**config.mk**
```make
export PLATFORM = ihp-sg13g2
export DESIGN_NAME = game_flow_ctrl
export DESIGN_NICKNAME = d
export VERILOG_FILES = /design/src/rtl/game_flow_ctrl.sv
export SDC_FILE = /design/constraint.sdc
export NUM_CORES = 1
export LEC_CHECK = 0
export BUFFER_PORTS_ARGS = -buffer_cell sg13g2_buf_2
export CELL_PAD_IN_SITES_DETAIL_PLACEMENT = 1
export CELL_PAD_IN_SITES_GLOBAL_PLACEMENT = 1
export CORE_MARGIN = 22
export CORE_UTILIZATION = 40
export CTS_BUF_LIST = sg13g2_buf_4 sg13g2_buf_8 sg13g2_buf_16
export DETAILED_ROUTE_END_ITERATION = 7
export MAX_ROUTING_LAYER = Metal4
export PLACE_DENSITY = 0.83
export SLEW_MARGIN = 20
export SYNTH_ARGS = -nofsm -noshare
export SYNTH_HDL_FRONTEND = slang
export SYNTH_SLANG_ARGS = --single-unit
```
**constraint.sdc**
```tcl
create_clock -name clk_i -period 2.6 [get_ports clk_i]
set_clock_uncertainty 0.15 [all_clocks]
set_input_delay 0.26 -clock clk_i [delete_from_list [all_inputs] [get_ports clk_i]]
set_output_delay 0.26 -clock clk_i [all_outputs]
set_load 0.01 [all_outputs]
```
**src/rtl/game_flow_ctrl.sv**
```systemverilog
// Round/stage sequencer downstream of bullet_collide: stage clear, game over, game won, hi-score.
// Optional pause sub-state compiled in with `define GAME_PAUSE_EN.
module game_flow_ctrl #(
  parameter int unsigned NUM_STAGES       = 8,
  parameter int unsigned PLAYER_LIVES     = 3,
  parameter int unsigned ENEMY_LIVES_BASE = 4,
  parameter int unsigned LOAD_CYCLES      = 4,
  parameter int unsigned CLEAR_WAIT       = 50000000,
  parameter int unsigned OVER_WAIT        = 100000000
) (
  input  logic        clk_i,
  input  logic        reset_all_i,
  input  logic        start_btn_i,
  input  logic        pause_btn_i,
  input  logic        two_player_i,
  input  logic [3:0]  player_1_live_left_i,
  input  logic [3:0]  player_2_live_left_i,
  input  logic [5:0]  enemy_left_i,
  input  logic        eagle_hit_i,
  input  logic [10:0] player_1_score_i,
  input  logic [10:0] player_2_score_i,
  output logic        round_reset_o,
  output logic [3:0]  player_lives_o,
  output logic [3:0]  enemy_lives_o,
  output logic [2:0]  state_o,
  output logic [3:0]  stage_o,
  output logic        freeze_o,
  output logic        game_over_o,
  output logic        game_won_o,
  output logic [10:0] hi_score_o
);

  typedef enum logic [2:0] {
    S_IDLE  = 3'd0,
    S_LOAD  = 3'd1,
    S_PLAY  = 3'd2,
    S_CLEAR = 3'd3,
    S_OVER  = 3'd4,
    S_WIN   = 3'd5
  } state_t;

  localparam logic [3:0] ENEMY_RST = (ENEMY_LIVES_BASE > 15) ? 4'd15 : 4'(ENEMY_LIVES_BASE);

  state_t      state_q, state_d;
  logic [3:0]  stage_q, stage_d;
  logic [31:0] timer_q, timer_d;
  logic        tp_q, tp_d;
  logic [10:0] hi_q, hi_d;
  logic [10:0] p2_score_eff;
  logic [4:0]  enemy_sum;
  logic [3:0]  enemy_lives_q, enemy_lives_d;
  logic        round_reset_q, freeze_q, game_over_q, game_won_q;
  logic [2:0]  start_sync;
  logic        start_press, hold_play, play_live_d, all_dead;

  // [1] is the synchronized level, [2] its one-cycle delay for edge detect
  always_ff @(posedge clk_i or posedge reset_all_i) begin
    if (reset_all_i) start_sync <= '0;
    else             start_sync <= {start_sync[1:0], start_btn_i};
  end
  assign start_press = start_sync[1] & ~start_sync[2];

`ifdef GAME_PAUSE_EN
  logic [2:0] pause_sync;
  logic       pause_press, paused_q, paused_d;

  always_ff @(posedge clk_i or posedge reset_all_i) begin
    if (reset_all_i) begin
      pause_sync <= '0;
      paused_q   <= 1'b0;
    end else begin
      pause_sync <= {pause_sync[1:0], pause_btn_i};
      paused_q   <= paused_d;
    end
  end
  assign pause_press = pause_sync[1] & ~pause_sync[2];

  always_comb begin
    paused_d = paused_q;
    if (state_q == S_PLAY && pause_press) paused_d = ~paused_q;
    if (state_d != S_PLAY)                paused_d = 1'b0;
  end
  assign hold_play   = paused_q;
  assign play_live_d = (state_d == S_PLAY) && !paused_d;
`else
  logic unused_pause;
  assign unused_pause = pause_btn_i;
  assign hold_play    = 1'b0;
  assign play_live_d  = (state_d == S_PLAY);
`endif

  assign all_dead     = (player_1_live_left_i == 4'd0) && (!tp_q || player_2_live_left_i == 4'd0);
  assign p2_score_eff = tp_q ? player_2_score_i : 11'd0;

  always_comb begin
    state_d = state_q;
    stage_d = stage_q;
    tp_d    = tp_q;
    timer_d = timer_q;
    if (state_q == S_LOAD || state_q == S_CLEAR || state_q == S_OVER) timer_d = timer_q + 32'd1;
    case (state_q)
      S_IDLE: if (start_press) begin
        state_d = S_LOAD;
        stage_d = 4'd0;
        tp_d    = two_player_i;
      end
      S_LOAD: if (timer_q == 32'(LOAD_CYCLES - 1)) state_d = S_PLAY;
      S_PLAY: if (!hold_play) begin
        if (eagle_hit_i || all_dead)    state_d = S_OVER;
        else if (enemy_left_i == 6'd0)  state_d = S_CLEAR;
      end
      S_CLEAR: if (timer_q == 32'(CLEAR_WAIT - 1)) begin
        if (stage_q == 4'(NUM_STAGES - 1)) state_d = S_WIN;
        else begin
          state_d = S_LOAD;
          stage_d = stage_q + 4'd1;
        end
      end
      S_OVER: if (timer_q == 32'(OVER_WAIT - 1)) state_d = S_IDLE;
      S_WIN:  if (start_press) state_d = S_IDLE;
      default: state_d = S_IDLE;
    endcase
    if (state_d != state_q) timer_d = '0;

    hi_d = hi_q;
    if (state_d != state_q && (state_d == S_OVER || state_d == S_WIN)) begin
      if (player_1_score_i > hi_d) hi_d = player_1_score_i;
      if (p2_score_eff > hi_d)     hi_d = p2_score_eff;
    end
  end

  // Widened so base + stage cannot wrap before saturation
  assign enemy_sum     = 5'(ENEMY_LIVES_BASE) + {1'b0, stage_d};
  assign enemy_lives_d = (enemy_sum > 5'd15) ? 4'd15 : enemy_sum[3:0];

  always_ff @(posedge clk_i or posedge reset_all_i) begin
    if (reset_all_i) begin
      state_q       <= S_IDLE;
      stage_q       <= '0;
      timer_q       <= '0;
      tp_q          <= 1'b0;
      hi_q          <= '0;
      enemy_lives_q <= ENEMY_RST;
      round_reset_q <= 1'b1;
      freeze_q      <= 1'b1;
      game_over_q   <= 1'b0;
      game_won_q    <= 1'b0;
    end else begin
      state_q       <= state_d;
      stage_q       <= stage_d;
      timer_q       <= timer_d;
      tp_q          <= tp_d;
      hi_q          <= hi_d;
      enemy_lives_q <= enemy_lives_d;
      round_reset_q <= (state_d == S_IDLE) || (state_d == S_LOAD);
      freeze_q      <= !play_live_d;
      game_over_q   <= (state_d == S_OVER);
      game_won_q    <= (state_d == S_WIN);
    end
  end

  assign state_o        = state_q;
  assign stage_o        = stage_q;
  assign hi_score_o     = hi_q;
  assign enemy_lives_o  = enemy_lives_q;
  assign player_lives_o = 4'(PLAYER_LIVES);
  assign round_reset_o  = round_reset_q;
  assign freeze_o       = freeze_q;
  assign game_over_o    = game_over_q;
  assign game_won_o     = game_won_q;

endmodule

```
==> results of run 1 <==
layout make-up:
type / count / area, um^2
clock buffer: 17 / 740
tie: 4 / 29.0
multi-input combinational: 379 / 3990
fill: 1313 / 9300
inverter: 26 / 147
clock inverter: 2 / 10.9
timing repair buffer: 152 / 1480
sequential: 62 / 3050
routing by layer:
layer	up-vias	GRT usage	wire, um
Metal1	2032	-	-
Metal2	1933	0.200	10400
Metal3	98	0.103	7390
Metal4	0	0	672
Metal5	-	-	0
worst paths after layout:
check	start	end	depth (start not counted)
max in group asynchronous	reset_all_i	timer_q[28]	5
min in group asynchronous	reset_all_i	timer_q[7]	3
min reg2reg	start_sync[0]	start_sync[1]	0
max reg2reg	hi_score_o[7]	hi_score_o[9]	15
max	hi_score_o[7]	hi_score_o[9]	15
min	player_1_score_i[4]	hi_score_o[4]	4
cell families after synthesis:
group	after synthesis	share of synthesized area
simple gates	262	0.315
buf+inv	63	0.0815
flops	62	0.398
compound gates	55	0.0737
xor+xnor	40	0.0761
mux	22	0.0535
other cells	2	0.00190
critical path, stage by stage (launching register included):
cell and delay [ns]:
dfrbpq_2 0.21, inv_2 0.03, a221oi_1 0.25, nand4_1 0.17
nor3_2 0.15, nor3_2 0.09, buf_8 0.10, buf_2 0.11
mux2_1 0.16, xor2_1 0.14, nand3b_1 0.10, a21o_1 0.14
or4_1 0.30, buf_8 0.12, nand3b_1 0.06, nand4_1 0.11
cell usage in the layout (no fill, tap or decap), types with 4 or more instances in the layout:
cell,n
buf_2,73
buf_1,60
nand2_1,55
dfrbpq_1,54
nor2_1,47
o21ai_1,33
nand3_1,26
inv_1,25
nand4_1,25
xor2_1,25
nand2b_1,21
mux2_1,17
buf_16,17
and2_1,15
xnor2_1,15
nor2b_1,12
or2_1,11
dlygate4sd3_1,11
nor4_1,10
dfrbpq_2,8
a21o_1,7
and3_1,6
nor3_1,6
buf_8,6
a21oi_1,5
or4_1,5
mux2_2,5
nor4_2,4
a221oi_1,4
nand3b_1,4
what timing repair did:
item,in CTS,in global routing
resized for setup,0,26
setup buffers,0,15
pin swaps,1,24
endpoints found under the hold margin,14,0
hold buffers,12,0
endpoints found under the setup margin,7,42
power by group:
part | switching (mW) | internal [mW] | total [mW]
registers | 0.0931 | 1.48 | 1.57
clock network | 0.357 | 0.940 | 1.30
logic | 0.736 | 0.614 | 1.35
total | 1.19 | 3.03 | 4.22
stage by stage:
step | setup TNS [ns] | utilization | instances | hold WS (ns)
after floorplan | 0 | - | 508 | 0.0336
after global placement | 0 | 0.443 | 597 | 0.0378
after detailed placement | -0.333 | 0.443 | 597 | 0.0362
after CTS | 0 | 0.493 | 628 | 0.00608
after global routing | -0.814 | 0.504 | 642 | 0.0242
final | 0 | 0.504 | 642 | 0.0274
state kept, by name (all words and copies together), names as in the netlist, 3 cells and up:
signal         flops
stage_o            4
enemy_lives_o      4
hi_score_o        11
state_o            3
timer_q           32
start_sync         3
==> out/qor.yml, run 1 <==
die:
  nWellTaps: 0
  die_h_um: 182
  io_pins: 72
  design.die.area_um2: 33200
  die_x_um: 182
  fp-row-count: 36
  core_area_um2: 18700
  start_util: 0.407
sta:
  worst_pin_slew_ns: 0.339
  fmax_mhz: 398
  drv_fanout: 1
  setup-violations-final: 0
  report.final.slew_viol_count: 0
  finalCritPeriodShare: 0.967
  fin_ws_ns: 0.0851
  period_minus_slack_ns: 2.51
  slew_headroom: 0.865
  rsz0062_at_grt: "true"
  hold_violations: 0
critical_path:
  critPathMaxFanout: 8
  crit_required_ns: 2.78
  crit_arrival_ns: 2.69
  rrSetupSlack_ns: 0.09
  critPathLaunchType: "flip-flop"
  crit_type: "reg -> reg"
  endpoint_kind: "flip-flop"
clock_tree:
  path_clk_slew_ns: 0.03
  h-tree-depth: 4
  insertion_delay_ns: 0.45
  cts_buffers: 17
  cts-root-buf: "buf_4"
  cts_num_sinks: 62
  cts_tree: "built"
  cts_buffer_depth: 2
yosys:
  synth.most_common_cell: "dfrbpq_1"
  synth_common_cells: "dfrbpq_1, nand2_1, nor2_1"
  synthTopCellsByArea: "dfrbpq_1, nand2_1, xor2_1"
  ys_ff_latch: 62
  yosys.area.top_type_share: 0.398
  synth.avg_cell_area_um2: 15.1
  seq_area_frac_synth: 0.398
  synth.distinct_cells: 40
  syn_inst: 506
  syn_area_um2: 7630
  synth_area_leader_cell: "dfrbpq_1"
  yosys_most_used_dff: "dfrbpq_1"
  yosysWarningCount: 1
routing:
  drc: 0
  drt_first_iter_violations: 262
  ant_nets: 0
  dr.pass1.iters: 4
  avgViaCountPerCell: 6.33
  wl_um: 18500
  wl_per_cell_um: 28.8
  vias: 4063
final_layout:
  syn_to_final_growth_pct: 23.8
  final_area_um2: 9450
  nets: 684
  drive_gt1_frac: 0.201
  antenna_cells: 0
run_status:
  violations: "max-fanout violations"
  status: "finished with violations"
power:
  totalPowerFinal_mw: 4.22
  p_per_area_nw_per_um2: 446
  p_leak_nw: 575
  vdd_drop_max_v: 0.00984
placement:
  dp_hpwl_um: 13800
  placed_area_um2: 8300
  numPortBuffers: 66
  pre_cts_ws_ns: -0.0588
  place.gp.congestion: 0.670
global_route:
  grt_max_degree: 17
  grt_pass1_wl_um: 28100
  track_usage: 0.101
  grt_antenna_before_repair: 0
  grt_pass1_vias: 4156
  gr-total-overflow: 0
run:
  maxCapViolCount: 0
worst_hold_path:
  hp-class: "in -> reg"
Power figures use the tool's default switching activity.
==> run 2, diff against run 1 <==
Settings changed: CORE_ASPECT_RATIO set to 1.2.
==> run 2 against run 1 <==
  * The flow still finishes with violations (max-fanout violations)
  * Clock power is essentially flat
  * Critical path depth is 1 lower
  * Register-to-register slack got worse by 0.07 ns
  * Critical path type unchanged
==> out/qor.yml, run 2 (same netlist as run 1, synthesis figures left out) <==
global_route:
  metal2_usage: 0.203  # was 0.200
  grt_pass1_wl_um: 27500  # was 28100 um
  grt_max_degree: 17  # unchanged
  track_usage: 0.100  # was 0.101
  grt_antenna_before_repair: 0  # unchanged
  grt_use_metal4: 0.00187  # was 0
  use_metal3: 0.0969  # was 0.103
  grt_pass1_vias: 4036  # was 4156
  gr-total-overflow: 0  # unchanged
  busiest_layer: "Metal2"  # unchanged
die:
  core_area_um2: 18500  # was 18700 um^2
  die_h_um: 195  # was 182 um
  start_util: 0.412  # was 0.407
  io_pins: 72  # unchanged
  design.die.area_um2: 33200  # about the same
  fp-row-count: 39  # was 36
  nWellTaps: 0  # unchanged
  die_x_um: 170  # was 182 um
final_layout:
  largest-register: "timer_q"  # unchanged
  utilization: 0.501  # was 0.504
  drive_gt1_frac: 0.194  # was 0.201
  layout_commonest_cell: "buf_2"  # unchanged
  syn_to_final_growth_pct: 21.8  # was 23.8%
  antenna_cells: 0  # unchanged
  mostFrequentLayoutCells: "buf_2, buf_1, dfrbpq_1, nand2_1, nor2_1"  # was buf_2, buf_1, nand2_1, dfrbpq_1, nor2_1
  largest_reg_flops: 32  # unchanged
  fillers: 1297  # was 1313
  nets: 677  # was 684
  fin_cells: 635  # was 642
routing:
  drt_first_iter_violations: 253  # was 262
  ant_nets: 0  # unchanged
  vias: 4014  # was 4063
  avgViaCountPerCell: 6.32  # was 6.33
  wl_um: 18400  # was 18500 um
  wl_per_cell_um: 28.9  # was 28.8 um
  drc: 0  # unchanged
  dr.pass1.iters: 4  # unchanged
power:
  vdd_drop_max_v: 0.00614  # was 0.00984 V
  power_frac_comb: 0.329  # was 0.320
  p_int_mw: 3.03  # about the same
  totalPowerFinal_mw: 4.22  # about the same
  p_leak_nw: 571  # was 575 nW
  p_per_area_nw_per_um2: 454  # was 446 nW/um^2
  sequentialPowerShare: 0.371  # was 0.372
  swShare: 0.283  # was 0.281
  netSwitchingPower_mw: 1.19  # about the same
  pwr-share-clk: 0.300  # was 0.308
placement:
  place.gp.congestion: 0.634  # was 0.670
  dp.cells: 592  # was 597
  dp_hpwl_um: 13900  # was 13800 um
  numPortBuffers: 66  # unchanged
run:
  maxCapViolCount: 0  # unchanged
critical_path:
  endpoint_kind: "flip-flop"  # unchanged
  crit_type: "reg -> reg"  # unchanged
  rrSetupSlack_ns: 0.01  # was 0.09 ns
  crit_required_ns: 2.60  # was 2.78 ns
  critPathMaxFanout: 8  # unchanged
  crit_arrival_ns: 2.59  # was 2.69 ns
  critPathLaunchType: "flip-flop"  # unchanged
clock_tree:
  h-tree-depth: 4  # unchanged
  insertion_delay_ns: 0.30  # was 0.45 ns
  cts_buffer_depth: 2  # unchanged
  path_clk_slew_ns: 0.03  # about the same
  cts_num_sinks: 62  # unchanged
  cts_buffers: 17  # unchanged
  cts_tree: "built"  # unchanged
  cts-root-buf: "buf_8"  # was buf_4
run_status:
  status: "finished with violations"  # unchanged
  violations: "max-fanout violations"  # unchanged
sta:
  finalCritPeriodShare: 0.996  # was 0.967
  worst_pin_slew_ns: 0.431  # was 0.339 ns
  rsz0062_at_grt: "true"  # unchanged
  fmax_mhz: 386  # was 398 MHz
  drv_fanout: 1  # unchanged
  setup-violations-final: 0  # unchanged
  report.final.slew_viol_count: 0  # unchanged
  hold_violations: 0  # unchanged
  slew_headroom: 0.828  # was 0.865
  period_minus_slack_ns: 2.59  # was 2.51 ns
  finalSetupTns_ns: 0  # unchanged
worst_hold_path:
  hp-class: "reg -> reg"  # was in -> reg
run 2: layout make-up:
type	instances	area, um^2	share of cell area
sequential	62	3040	0.327
timing repair buffer	145	1340	0.145
inverter	26	145	0.0156
clock buffer	17	749	0.0806
tie	4	29.0	0.00312
clock inverter	2	10.9	0.00117
multi-input combinational	379	3970	0.427
run 2: repair_timing:
action                                  CTS  global route
endpoints found under the setup margin    1            17
setup buffers                             3            20
hold endpoints to repair                  2             0
pin swaps                                 1            27
cloned                                    0             0
resized for setup                         0            11
hold buffers                              2             0
run 2: per-stage QoR:
| stage | worst slack [ns] | hold WS, ns | cell area [um^2] |
|---|---|---|---|
| 3_5_place_dp | -0.0394 | 0.0379 | 8250 |
| 4_1_cts | 0.0164 | 0.0270 | 9080 |
| 2_1_floorplan | 0.268 | 0.0336 | 7650 |
| 3_3_place_gp | 0.0464 | 0.0360 | 8250 |
| 6_report | 0.0108 | 0.0421 | 9300 |
| 5_1_grt | -0.124 | 0.0181 | 9300 |
run 2: final timing paths:
| path | start | to | cells after the start |
|---|---|---|---|
| worst max-delay path | hi_score_o[2] | hi_score_o[2] | 14 |
| max in group asynchronous | reset_all_i | hi_score_o[7] | 4 |
| min in group asynchronous | reset_all_i | start_sync[0] | 2 |
| worst min-delay path | start_sync[0] | start_sync[1] | 0 |
| worst min register to register | start_sync[0] | start_sync[1] | 0 |
| worst max register to register | hi_score_o[2] | hi_score_o[2] | 14 |
run 2: worst max-delay path, cell delays in order, from the launching register on:
cell and delay, ns:
dfrbpq_1 0.24, nand2b_1 0.18, o21ai_1 0.13, a21oi_2 0.13, nor3_2 0.16, buf_8 0.13, buf_4 0.11, mux2_2 0.21
xnor2_1 0.11, a221oi_1 0.21, nor4_2 0.08, or4_1 0.31, buf_8 0.12, nand3_1 0.05, nand3_1 0.12
run 2: power by group through the flow:
stage | Sequential, mW | Combinational [mW] | Clock (mW)
after global placement | 1.57 | 1.18 | 0
after CTS | 1.57 | 1.29 | 1.28
after floorplan | 1.55 | 0.904 | 0
after detailed placement | 1.58 | 1.23 | 0
after global routing | 1.58 | 1.52 | 1.32
final | 1.56 | 1.39 | 1.27
run 2: metal layers:
metal | vias to the layer above | wire length (um)
Metal2 | 1837 | 10700
Metal1 | 2025 | -
Metal4 | 0 | 922
Metal5 | - | 0
Metal3 | 152 | 6740
==> run 3, diff against run 2 <==
Settings changed: CORE_MARGIN 22 to 20, REMOVE_ABC_BUFFERS set to 1.
==> run 3 against run 2 <==
  * Wire length is 1.2% lower
  * Maximum frequency up 0.35%
  * Total power shrank 1.1%
  * The run still ends with max-fanout violations unresolved
  * Highest routed layer unchanged
  * Non-clock buffer count is 4 lower
  * Core utilization fell by 0.40 points
==> out/qor.yml, run 3 (same netlist as run 1, synthesis figures left out) <==
sta:
  fmax_mhz: 388  # was 386 MHz
  report.final.slew_viol_count: 0  # unchanged
  hold_violations: 0  # unchanged
  period_minus_slack_ns: 2.58  # was 2.59 ns
  hold_slack_ns: 0.0351  # was 0.0421 ns
  fin_ws_ns: 0.0197  # was 0.0108 ns
  finalCritPeriodShare: 0.992  # was 0.996
  setup-violations-final: 0  # unchanged
  drv_fanout: 1  # unchanged
  rsz0062_at_grt: "true"  # unchanged
  slew_headroom: 0.886  # was 0.828
  worst_pin_slew_ns: 0.286  # was 0.431 ns
clock_tree:
  cts-root-buf: "buf_8"  # unchanged
  cts_buffers: 17  # unchanged
  cts_tree: "built"  # unchanged
  cts_buffer_depth: 2  # unchanged
  insertion_delay_ns: 0.29  # was 0.30 ns
  cts_num_sinks: 62  # unchanged
  h-tree-depth: 4  # unchanged
  path_clk_slew_ns: 0.03  # about the same
global_route:
  use_metal3: 0.101  # was 0.0969
  metal2_usage: 0.214  # was 0.203
  grt_pass1_vias: 4009  # was 4036
  track_usage: 0.105  # was 0.100
  grt_antenna_before_repair: 0  # unchanged
  busiest_layer: "Metal2"  # unchanged
  grt_max_degree: 17  # unchanged
  grt_use_metal4: 0.00144  # was 0.00187
  grt_pass1_wl_um: 27400  # was 27500 um
  gr-total-overflow: 0  # unchanged
critical_path:
  crit_chain: "xnor2_1 -> nand4_1 -> nor2_2 -> a21oi_2 -> nor3_2 -> buf_8 -> buf_1 -> o21ai_1 -> a221oi_1 -> nand3_1 -> a221oi_1 -> or4_1 -> buf_4 -> buf_8 -> or3_1 -> nand4_1"  # was nand2b_1 -> o21ai_1 -> a21oi_2 -> nor3_2 -> buf_8 -> buf_4 -> mux2_2 -> xnor2_1 -> a221oi_1 -> nor4_2 -> or4_1 -> buf_8 -> nand3_1 -> nand3_1
  slowest_stage: "a221oi_1"  # was or4_1
  slowest_delay_ns: 0.25  # was 0.31 ns
  crit_type: "reg -> reg"  # unchanged
  rrSetupSlack_ns: 0.02  # was 0.01 ns
  critPathMaxFanout: 8  # unchanged
  startpoint: "hi_score_o[9]"  # was hi_score_o[2]
  r2r_start: "hi_score_o[9]"  # was hi_score_o[2]
  endpoint_kind: "flip-flop"  # unchanged
  crit_arrival_ns: 2.59  # about the same
  critPathLaunchType: "flip-flop"  # unchanged
  crit_required_ns: 2.61  # was 2.60 ns
placement:
  dp.cells: 596  # was 592
  numPortBuffers: 66  # unchanged
  dp_hpwl_um: 13800  # was 13900 um
  pre_cts_ws_ns: -0.0902  # was -0.0394 ns
  place.gp.congestion: 0.699  # was 0.634
routing:
  dr.pass1.iters: 4  # unchanged
  drc: 0  # unchanged
  ant_nets: 0  # unchanged
  wl_um: 18200  # was 18400 um
  avgViaCountPerCell: 6.48  # was 6.32
  vias: 4086  # was 4014
  wl_per_cell_um: 28.8  # was 28.9 um
  drt_first_iter_violations: 256  # was 253
die:
  io_pins: 72  # unchanged
  nWellTaps: 0  # unchanged
  die_x_um: 166  # was 170 um
  core_area_um2: 18500  # unchanged
  start_util: 0.412  # unchanged
  design.die.area_um2: 31800  # was 33200 um^2
  fp-row-count: 39  # unchanged
  die_h_um: 191  # was 195 um
worst_hold_path:
  min_from: "player_2_score_i[3]"  # was start_sync[0]
  hp-class: "in -> reg"  # was reg -> reg
final_layout:
  layout_commonest_cell: "buf_2"  # unchanged
  largest_reg_flops: 32  # unchanged
  antenna_cells: 0  # unchanged
  mostFrequentLayoutCells: "buf_2, dfrbpq_1, nand2_1, buf_1, nor2_1"  # was buf_2, buf_1, dfrbpq_1, nand2_1, nor2_1
  drive_gt1_frac: 0.198  # was 0.194
  fillers: 1320  # was 1297
  fin_cells: 631  # was 635
  syn_to_final_growth_pct: 20.8  # was 21.8%
  nets: 673  # was 677
  largest-register: "timer_q"  # unchanged
power:
  vdd_drop_max_v: 0.00727  # was 0.00614 V
  totalPowerFinal_mw: 4.17  # was 4.22 mW
  p_per_area_nw_per_um2: 452  # was 454 nW/um^2
  p_leak_nw: 567  # was 571 nW
run_status:
  violations: "max-fanout violations"  # unchanged
  status: "finished with violations"  # unchanged
run:
  maxCapViolCount: 0  # unchanged
[run 3: worst paths after layout]
check,end,cells after the start
worst min register to register,start_sync[1],0
worst max register to register,hi_score_o[9],16
min in group asynchronous,game_won_o,2
worst min-delay path,hi_score_o[3],3
max in group asynchronous,timer_q[3],5
worst max-delay path,hi_score_o[9],16
[run 3: what timing repair did]
action                                 4_1_cts  5_1_grt
endpoints found under the hold margin        2        0
pin swaps                                    1       17
hold buffers                                 2        0
gates resized for setup                      0       13
setup endpoints to repair                    1       39
setup buffers                                0       15
[run 3: per-layer routing]
layer | vias to the layer above | routed length (um)
Metal3 | 149 | 6860
Metal5 | - | 0
Metal1 | 2006 | -
Metal4 | 0 | 1150
Metal2 | 1931 | 10100
[run 3: area by class of cell]
type | instances | area (um^2) | share of cell area
Multi-Input combinational cell | 379 | 3970 | 0.431
Sequential cell | 62 | 3040 | 0.330
Timing Repair Buffer | 141 | 1270 | 0.138
Clock buffer | 17 | 749 | 0.0813
Inverter | 26 | 145 | 0.0157
Tie cell | 4 | 29.0 | 0.00315
Clock inverter | 2 | 10.9 | 0.00118
[run 3: critical path, delay by kind of cell (launching register included)]
kind                      cells  cell delay (ns)
xor gates and xnor gates      1             0.11
buffers and inverters         4             0.42
and+or+nand+nor               7             0.97
DFF                           1             0.20
AOI/OAI and AO/OA             4             0.59
[run 3: where the power goes]
group          internal, mW  switching (mW)  total, mW
clock network         0.921           0.350       1.27
logic                 0.604           0.737       1.34
registers              1.48          0.0830       1.56
total                  3.00            1.17       4.17
[run 3: through the flow]
step	utilization	instance area, um^2	TNS (ns)
2_1_floorplan	-	7170	-2.30
3_3_place_gp	0.445	8260	-0.00207
6_report	0.497	9220	0
3_5_place_dp	0.445	8260	-0.435
5_1_grt	0.497	9220	-0.918
4_1_cts	0.488	9050	0
